--- config.mk ---
export PLATFORM = ihp-sg13g2
export DESIGN_NAME = pmod_mic3_reader
export DESIGN_NICKNAME = d
export VERILOG_FILES = /design/src/rtl/mic_pkg.sv /design/src/rtl/mic_tick_gen.sv /design/src/rtl/pmod_mic3_reader.sv
export SDC_FILE = /design/constraint.sdc
export NUM_CORES = 1
export LEC_CHECK = 0
export BUFFER_PORTS_ARGS = -buffer_cell sg13g2_buf_2
export CORE_MARGIN = 17
export CORE_UTILIZATION = 32
export DETAILED_ROUTE_END_ITERATION = 10
export GPL_ROUTABILITY_DRIVEN = 0
export PLACE_DENSITY = 0.61
export RECOVER_POWER = 25
export REMOVE_ABC_BUFFERS = 1
export SETUP_SLACK_MARGIN = 0.15
export SLEW_MARGIN = 20
export SYNTH_ARGS = -nofsm -noshare
export SYNTH_HDL_FRONTEND = slang
export SYNTH_SLANG_ARGS = --single-unit
--- constraint.sdc ---
create_clock -name clk -period 1.7 [get_ports clk]
set_input_delay 0.085 -clock clk [delete_from_list [all_inputs] [get_ports clk]]
set_output_delay 0.085 -clock clk [all_outputs]
set_load 0.01 [all_outputs]
--- src/rtl/mic_pkg.sv ---
// Shared constants and FSM state type for the PmodMIC3 capture path.
package mic_pkg;

   localparam int FRAME_BITS     = 16;  // ADC frame length in SCLK periods
   localparam int LEAD_ZEROS     = 4;   // leading zero bits ahead of the sample
   localparam int DEFAULT_DATA_W = 12;  // ADC resolution
   localparam int BIT_CNT_W      = 5;   // wide enough to hold 0..FRAME_BITS-1

   typedef enum logic [1:0] {
      IDLE,
      SETUP,
      SHIFT,
      QUIET
   } mic_state_e;

endpackage

--- src/rtl/mic_tick_gen.sv ---
// Conversion-rate tick generator: counts 0..SAMPLE_PERIOD-1 while enabled and
// flags the wrap cycle. The count is forced back to 0 while disabled, so the
// first tick lands SAMPLE_PERIOD cycles after enable rises.
module mic_tick_gen #(
   parameter int SAMPLE_PERIOD = 2268
) (
   input  logic clk,
   input  logic reset,
   input  logic enable,
   output logic start_tick
);

   localparam int CW = $clog2(SAMPLE_PERIOD);
   localparam logic [CW-1:0] LAST = CW'(SAMPLE_PERIOD - 1);

   logic [CW-1:0] cnt_q, cnt_d;

   // Next count: advance while enabled, wrap at LAST, hold at 0 when disabled
   always_comb begin
      cnt_d = '0;
      if (enable && (cnt_q != LAST)) cnt_d = cnt_q + 1'b1;
   end

   assign start_tick = enable && (cnt_q == LAST);

   // Counter register
   always_ff @(posedge clk or posedge reset) begin
      if (reset) cnt_q <= '0;
      else       cnt_q <= cnt_d;
   end

endmodule

--- src/rtl/pmod_mic3_reader.sv ---
// PmodMIC3 (ADCS7476-style) reader: periodic SPI conversion, 16-bit frame
// deserialisation, 12-bit sample on a valid/ready interface with overrun flag.
// Optional build macro MIC_SIGNED_EN: convert the offset-binary ADC code to
// two's complement by flipping the sample MSB. Timing is unchanged.
module pmod_mic3_reader
   import mic_pkg::*;
#(
   parameter int CLK_DIV       = 4,
   parameter int SAMPLE_PERIOD = 2268,
   parameter int DATA_W        = DEFAULT_DATA_W
) (
   input  logic              clk,
   input  logic              reset,
   input  logic              enable,
   input  logic              miso,
   output logic              cs_n,
   output logic              sclk,
   output logic [DATA_W-1:0] sample_data,
   output logic              sample_valid,
   input  logic              sample_ready,
   output logic              overrun
);

   localparam logic [7:0]           DIV_LAST  = 8'(CLK_DIV - 1);
   localparam logic [BIT_CNT_W-1:0] BIT_LAST  = BIT_CNT_W'(FRAME_BITS - 1);
   localparam logic [DATA_W-1:0]    SIGN_FLIP = {1'b1, {(DATA_W-1){1'b0}}};

   mic_state_e            state_q, state_d;
   logic [7:0]            div_q, div_d;
   logic [BIT_CNT_W-1:0]  bit_q, bit_d;
   logic [FRAME_BITS-1:0] shreg_q, shreg_d;
   logic                  cs_n_q, cs_n_d;
   logic                  sclk_q, sclk_d;
   logic [DATA_W-1:0]     data_q, data_d;
   logic                  valid_q, valid_d;
   logic                  overrun_q, overrun_d;
   logic                  start_tick;
   logic                  load;
   logic [DATA_W-1:0]     raw;

   mic_tick_gen #(.SAMPLE_PERIOD(SAMPLE_PERIOD)) u_tick (
      .clk        (clk),
      .reset      (reset),
      .enable     (enable),
      .start_tick (start_tick)
   );

   // Low DATA_W bits of the frame; the leading zero bits fall off the top.
   assign raw = shreg_q[DATA_W-1:0];

   // Next-state: conversion sequencing, SPI pins, shift register and handshake
   always_comb begin
      state_d   = state_q;
      div_d     = div_q;
      bit_d     = bit_q;
      shreg_d   = shreg_q;
      cs_n_d    = cs_n_q;
      sclk_d    = sclk_q;
      data_d    = data_q;
      valid_d   = valid_q;
      overrun_d = 1'b0;
      load      = 1'b0;

      if (valid_q && sample_ready) valid_d = 1'b0;

      case (state_q)
         IDLE: begin
            cs_n_d = 1'b1;
            sclk_d = 1'b1;
            // ticks arriving in any other state are simply not looked at
            if (start_tick) begin
               state_d = SETUP;
               cs_n_d  = 1'b0;
               div_d   = '0;
            end
         end
         SETUP: begin
            if (div_q == DIV_LAST) begin
               state_d = SHIFT;
               sclk_d  = 1'b0;
               div_d   = '0;
               bit_d   = '0;
            end else begin
               div_d = div_q + 8'd1;
            end
         end
         SHIFT: begin
            if (div_q == DIV_LAST) begin
               div_d = '0;
               if (!sclk_q) begin
                  // rising SCLK edge: ADC data has been stable for the low phase
                  sclk_d  = 1'b1;
                  shreg_d = {shreg_q[FRAME_BITS-2:0], miso};
               end else if (bit_q == BIT_LAST) begin
                  state_d = QUIET;
                  cs_n_d  = 1'b1;
                  load    = 1'b1;
               end else begin
                  bit_d  = bit_q + 1'b1;
                  sclk_d = 1'b0;
               end
            end else begin
               div_d = div_q + 8'd1;
            end
         end
         QUIET: begin
            if (div_q == DIV_LAST) begin
               state_d = IDLE;
               div_d   = '0;
            end else begin
               div_d = div_q + 8'd1;
            end
         end
         default: state_d = IDLE;
      endcase

      // A load wins over a same-cycle accept; overrun only if nobody took the old one
      if (load) begin
`ifdef MIC_SIGNED_EN
         data_d = raw ^ SIGN_FLIP;
`else
         data_d = raw;
`endif
         valid_d   = 1'b1;
         overrun_d = valid_q && !sample_ready;
      end
   end

   // State and output registers; reset forces the ADC deselected at once
   always_ff @(posedge clk or posedge reset) begin
      if (reset) begin
         state_q   <= IDLE;
         div_q     <= '0;
         bit_q     <= '0;
         shreg_q   <= '0;
         cs_n_q    <= 1'b1;
         sclk_q    <= 1'b1;
         data_q    <= '0;
         valid_q   <= 1'b0;
         overrun_q <= 1'b0;
      end else begin
         state_q   <= state_d;
         div_q     <= div_d;
         bit_q     <= bit_d;
         shreg_q   <= shreg_d;
         cs_n_q    <= cs_n_d;
         sclk_q    <= sclk_d;
         data_q    <= data_d;
         valid_q   <= valid_d;
         overrun_q <= overrun_d;
      end
   end

   assign cs_n         = cs_n_q;
   assign sclk         = sclk_q;
   assign sample_data  = data_q;
   assign sample_valid = valid_q;
   assign overrun      = overrun_q;

endmodule
==> results of run 1 <==
[final cells by class]
cell class | instances | area share [%]
Sequential cell | 55 | 53.2
Multi-Input combinational cell | 160 | 35.6
Timing Repair Buffer | 42 | 6.81
Clock buffer | 9 | 2.58
Inverter | 16 | 1.72
Clock inverter | 1 | 0.107
[cells by family (layout without fill, tap and decap cells)]
group | count (synthesis) | count (layout) | share of synthesized area, %
flops | 55 | 55 | 57.5
simple gates | 92 | 92 | 18.4
mux | 25 | 25 | 9.69
compound gates | 29 | 29 | 6.00
xor+xnor | 14 | 14 | 4.34
buf+inv | 25 | 68 | 3.99
[metrics by stage]
stage,hold slack (ns),cells,worst slack (ns),utilization [%],total power [uW]
after floorplan,0.172,231,0.202,-,1790
after global placement,0.264,272,0.282,34.9,1810
after detailed placement,0.267,272,0.262,34.9,1810
after CTS,0.0139,282,0.253,35.8,2250
after global routing,0.00363,283,0.152,35.9,2300
final,0.0146,283,0.272,35.9,2240
[synthesized netlist by cell type, drive strengths merged, types with 3 or more instances]
master,n,area (sq um)
or2,3,27.2
and2,5,45.4
nand3b,4,50.8
nor2,23,167
a21oi,10,90.7
inv,16,87.1
nor2b,6,54.4
buf,9,99.8
nand3,6,54.4
nor3,6,61.7
a22oi,4,43.4
dfrbpq,55,2690
nor4,5,65.3
nand4,12,131
o21ai,13,118
xnor2,10,145
mux2,25,454
nand2,13,94.3
xor2,4,58.1
[sequential cells by signal, indices dropped and copies added (netlist names)]
register,count
cs_n,1
sample_data,12
shreg_q,12
bit_q,5
u_tick.cnt_q,12
state_q,2
sample_valid,1
sclk,1
overrun,1
div_q,8
[cell usage in the layout (no fill, tap or decap), types with 3 or more instances in the layout]
cell type	n
buf_1	20
nand2_1	13
dfrbpq_1	55
inv_1	17
a22oi_1	4
nor4_1	4
buf_2	22
nor2b_1	6
xnor2_1	10
o21ai_1	13
or2_1	3
and2_1	5
mux2_1	25
xor2_1	4
nand3_1	6
nand4_1	12
a21oi_1	10
buf_4	9
nand3b_1	4
nor2_1	23
nor3_1	5
[per-layer routing]
layer / up-vias / part of all wire, % / track usage (%)
Metal1: 967 / - / -
Metal2: 786 / 52 / 9.53
Metal3: 18 / 47 / 6.55
Metal4: 0 / 1.1 / 0
Metal5: - / 0 / 0
[worst min-delay path by stage]
stage	start	endpoint	slack, ns	depth (start not counted)
after floorplan	enable	u_tick.cnt_q[1]$_DFF_PP0_	0.17	1
after global placement	enable	u_tick.cnt_q[1]$_DFF_PP0_	0.26	2
after detailed placement	enable	u_tick.cnt_q[1]$_DFF_PP0_	0.27	2
after CTS	enable	u_tick.cnt_q[1]$_DFF_PP0_	0.01	2
after global routing	enable	u_tick.cnt_q[1]$_DFF_PP0_	0.004	2
final	enable	u_tick.cnt_q[1]$_DFF_PP0_	0.01	2
[worst max-delay path, delay by kind of cell, from the launching register on]
kind	cells	cell delay [ns]
flip-flops	1	0.22
multiplexers	1	0.18
buffers and inverters	1	0.21
AND/OR/NAND/NOR	3	0.71
[power groups by stage]
| stage | registers (uW) | logic [uW] | clock network [uW] |
|---|---|---|---|
| 2_1_floorplan | 1770 | 22.5 | 0 |
| 3_3_place_gp | 1770 | 36.5 | 0 |
| 3_5_place_dp | 1770 | 37.1 | 0 |
| 4_1_cts | 1740 | 37.4 | 473 |
| 5_1_grt | 1740 | 41.3 | 512 |
| 6_report | 1740 | 36.6 | 457 |
==> impl_metrics.yaml, run 1 <==
power:
  clock_power_share_pct: 20.4
  sw_frac_of_total_pct: 13.0
  combPwrFrac_pct: 1.6
  power.switching_uw: 290
  peakVddDrop_v: 0.00330
  intPower_uw: 1950
  power_frac_seq_pct: 78.0
  powerDensity_mw_per_mm2: 442
  total_leakage_power_uw: 0.584
grt:
  antenna_found_initial: 0
  grt-ovfl-total: 0
  grt_max_degree: 9
  grt_util_all_layers_pct: 3.94
  grt_pass1_wl_microns: 10900
  grt_pass1_vias: 1849
critical_path:
  critPathCaptureType: "flop"
  critPathMaxStageDelay_ns: 0.25
  cp-startpoint: "div_q[3]$_DFFE_PP0P_"
  required_ns: 1.81
  cpMaxStageDelayCell: "or4_1"
  r2r-start: "div_q[3]$_DFFE_PP0P_"
  cp_max_fo: 8
  crit_arrival_ns: 1.54
  reg2reg_slack_ns: 0.27
  worstRegToRegCells: 5
  crit_type: "reg2reg"
  r2r-end: "shreg_q[5]$_DFFE_PP0P_"
  path_cells: "or4_1 -> or3_1 -> nor4_2 -> buf_2 -> mux2_1"
  cp-start-kind: "flop"
  critical_path.endpoint: "shreg_q[5]$_DFFE_PP0P_"
drt:
  dr.first_iter.drc_count: 102
  wl_per_cell_microns: 22.9
  metal3_length_microns: 3070
  vias: 1771
  wl_microns: 6490
  wl_metal2_microns: 3340
  detail-route-antenna-nets: 0
  vias_per_cell: 6.26
  drc: 0
  wl_metal4_microns: 71
  dr.pass1.iters: 4
sta:
  rsz0062_at_grt: "no"
  slew_viol_final: 0
  drv_fanout: 0
  fin_crit_sh_pct: 84.0
  max_clock_freq_mhz: 700
  period_needed_ns: 1.43
  finalClockSkew_ns: 0.0122
  slew-limit-headroom_pct: 83.8
  setup_viol: 0
  hold_violations: 0
  worst_pin_slew_ns: 0.406
  setup_tns_ns: 0
logic_synthesis:
  synth_flop_cell: "dfrbpq_1"
  syn-instance-count: 240
  synthDistinctLibCells: 29
  postSynthAreaPerCell_sq_um: 19.5
  synth_seq_cells: 55
  ys_seq_area_share_pct: 57.5
  synth_area_sq_mm: 0.00468
  synth.yosys.warnings: 1
floorplanning:
  n_tap_cell: 0
  die_width_microns: 155
  rows: 31
  dieArea_sq_mm: 0.0240
  io_pins: 21
  core-area_sq_mm: 0.0141
  initial_core_util_pct: 33.2
  die_y_microns: 155
placement:
  port_buffers: 20
  dpl-instance-area_sq_mm: 0.00492
  dpl.hpwl_microns: 4880
cts:
  cts_root_buf: "buf_4"
  postCtsResizedCells: 0
  cts.clk_slew.worst_paths_ns: 0.06
  cts_tree: "done"
  cts_buffer_depth: 2
  cts_setup_buffers: 0
  htreeDepth: 3
  cts.sinks: 55
  clock_latency_ns: 0.24
  cts_hold_buf: 0
  cts_made_buffers: 9
finish:
  drive_above_1_share_pct: 11.7
  layout.nets: 289
  fillCellCount: 899
  multi_input_area_sq_mm: 0.00180
  antenna_cells: 0
  seqCellArea_sq_mm: 0.00269
  area_growth_syn_to_layout_pct: 8.14
  fin_area_sq_mm: 0.00506
run:
  max-cap-violations: 0
min_path:
  hold_class: "in2reg"
status:
  status: "completed"
Power figures use the tool's default switching activity.
==> run 2: changes to the inputs <==
--- a/config.mk
+++ b/config.mk
@@ -10,7 +10,7 @@
 export CORE_UTILIZATION = 32
 export DETAILED_ROUTE_END_ITERATION = 10
 export GPL_ROUTABILITY_DRIVEN = 0
-export PLACE_DENSITY = 0.61
+export PLACE_DENSITY = 0.63
 export RECOVER_POWER = 25
 export REMOVE_ABC_BUFFERS = 1
 export SETUP_SLACK_MARGIN = 0.15
==> constraint.sdc (replaced) <==
create_clock -name clk -period 1.21 [get_ports clk]
set_input_delay 0.0605 -clock clk [delete_from_list [all_inputs] [get_ports clk]]
set_output_delay 0.0605 -clock clk [all_outputs]
set_load 0.01 [all_outputs]
==> run 2 against run 1 <==
First-iteration DRC count is 26% higher. Final cell count is 11% higher. Via count is 3.0% higher. Wire length is 8.1% higher.
==> impl_metrics.yaml, run 2 (synthesis gave the netlist of run 1 again) <==
finish:
  seqCellArea_sq_mm: 0.00270
  antenna_cells: 0
  drive_above_1_share_pct: 16.9
  fillCellCount: 881
  layout.nets: 319
  fin_area_sq_mm: 0.00544
  multi_input_area_sq_mm: 0.00184
  final_common_cell: "dfrbpq_1"
  area_growth_syn_to_layout_pct: 16.1
  mostFrequentLayoutCells: "dfrbpq_1, buf_1, buf_2"
  stdcell_count: 313
critical_path:
  path_cells: "or4_1 -> or3_1 -> nor3_2 -> buf_2 -> mux2_1"
  crit_arrival_ns: 1.31
  crit_type: "reg2reg"
  worstRegToRegCells: 5
  cp_top_family: "simple AND/OR/NAND/NOR gates"
  cp_max_fo: 4
  required_ns: 1.33
  critPathMaxStageDelay_ns: 0.22
  cp.depth: 5
  critPathCaptureType: "flop"
  cpMaxStageDelayCell: "or4_1"
  cp-start-kind: "flop"
  path_buf_inv: 1
min_path:
  hold_class: "in2reg"
  min_path_cells: 3
sta:
  worst_pin_slew_ns: 0.213
  setup_viol: 0
  max_clock_freq_mhz: 841
  slew-limit-headroom_pct: 91.5
  hold_ws_ns: 0.0195
  slew_viol_final: 0
  rsz0062_at_grt: "yes"
  setup_tns_ns: 0
  drv_fanout: 0
  finalClockSkew_ns: 0.00868
  fin_crit_sh_pct: 98.2
  period_needed_ns: 1.19
  hold_violations: 0
power:
  peakVddDrop_v: 0.00567
  total_power_uw: 3140
  total_leakage_power_uw: 0.566
  powerDensity_mw_per_mm2: 578
drt:
  vias_per_cell: 5.83
  detail-route-antenna-nets: 0
  dr.pass1.iters: 4
  dr.first_iter.drc_count: 129
  drc: 0
  wl_microns: 7010
  vias: 1824
  wl_per_cell_microns: 22.4
cts:
  clock_latency_ns: 0.24
  cts_buffer_depth: 2
  cts.sinks: 55
  htreeDepth: 3
  cts_made_buffers: 9
  cts_tree: "done"
  cts_root_buf: "buf_4"
  cts.clk_slew.worst_paths_ns: 0.05
floorplanning:
  dieArea_sq_mm: 0.0240
  rows: 31
  initial_core_util_pct: 33.2
  io_pins: 21
  n_tap_cell: 0
  die_width_microns: 155
  core-area_sq_mm: 0.0141
  die_y_microns: 155
grt:
  grt-ovfl-total: 0
  grt_pass1_wl_microns: 11700
  grt_util_metal3_pct: 6.92
  grt_util_all_layers_pct: 4.24
  use_metal2_pct: 10.4
  use_metal4_pct: 0.0190
  grt_pass1_vias: 1947
  grt_max_degree: 9
  gr-max-usage-layer: "Metal2"
  antenna_found_initial: 0
status:
  status: "completed"
placement:
  dpl-instance-area_sq_mm: 0.00509
  dp.cells: 290
  port_buffers: 20
  dpl.hpwl_microns: 5320
run:
  max-cap-violations: 0
run 2: power by group:
part	internal [uW]	total (uW)	switching, uW
clock	277	636	359
sequential	2440	2450	10.7
combinational	23.5	55.7	32.2
run 2: final cells by class:
class | count | share of cell area (%)
multi-input combinational | 160 | 33.8
timing repair buffer | 72 | 12.4
clock buffer | 9 | 2.40
clock inverter | 1 | 0.100
sequential | 55 | 49.6
inverter | 16 | 1.60
run 2: worst min-delay path: cells and delay by family:
kind                   cells  cell delay, ns
buffers and inverters      1            0.05
and+or+nand+nor            2            0.11
run 2: worst paths after layout:
check / startpoint / to / slack, ns
min in group asynchronous: reset / u_tick.cnt_q[11]$_DFF_PP0_ / 0.18
max in group asynchronous: reset / overrun$_DFF_PP0_ / 0.58
worst max register to register: div_q[3]$_DFFE_PP0P_ / sample_data[8]$_DFFE_PP0P_ / 0.02
worst min register to register: u_tick.cnt_q[0]$_DFF_PP0_ / u_tick.cnt_q[0]$_DFF_PP0_ / 0.28
worst max-delay path: div_q[3]$_DFFE_PP0P_ / sample_data[8]$_DFFE_PP0P_ / 0.02
worst min-delay path: sample_ready / overrun$_DFF_PP0_ / 0.02
run 2: stage by stage:
| step | utilization [%] | setup WS [ns] |
|---|---|---|
| after floorplan | - | -0.288 |
| after global placement | 36.0 | 0.0501 |
| after detailed placement | 36.0 | 0.0325 |
| after CTS | 37.9 | 0.0349 |
| after global routing | 38.5 | -0.0549 |
| final | 38.5 | 0.0216 |
run 2: timing repair:
item / 4_1_cts / 5_1_grt
resized for setup: 11 / 10
hold buffers: 1 / 1
setup endpoints to repair: 39 / 52
hold endpoints to repair: 2 / 1
pin swaps: 0 / 7
setup buffers: 4 / 7
run 2: metal layers:
| layer | routed length [microns] | up-vias |
|---|---|---|
| Metal1 | - | 1031 |
| Metal4 | 72 | 0 |
| Metal5 | 0 | - |
| Metal2 | 3890 | 771 |
| Metal3 | 3040 | 22 |
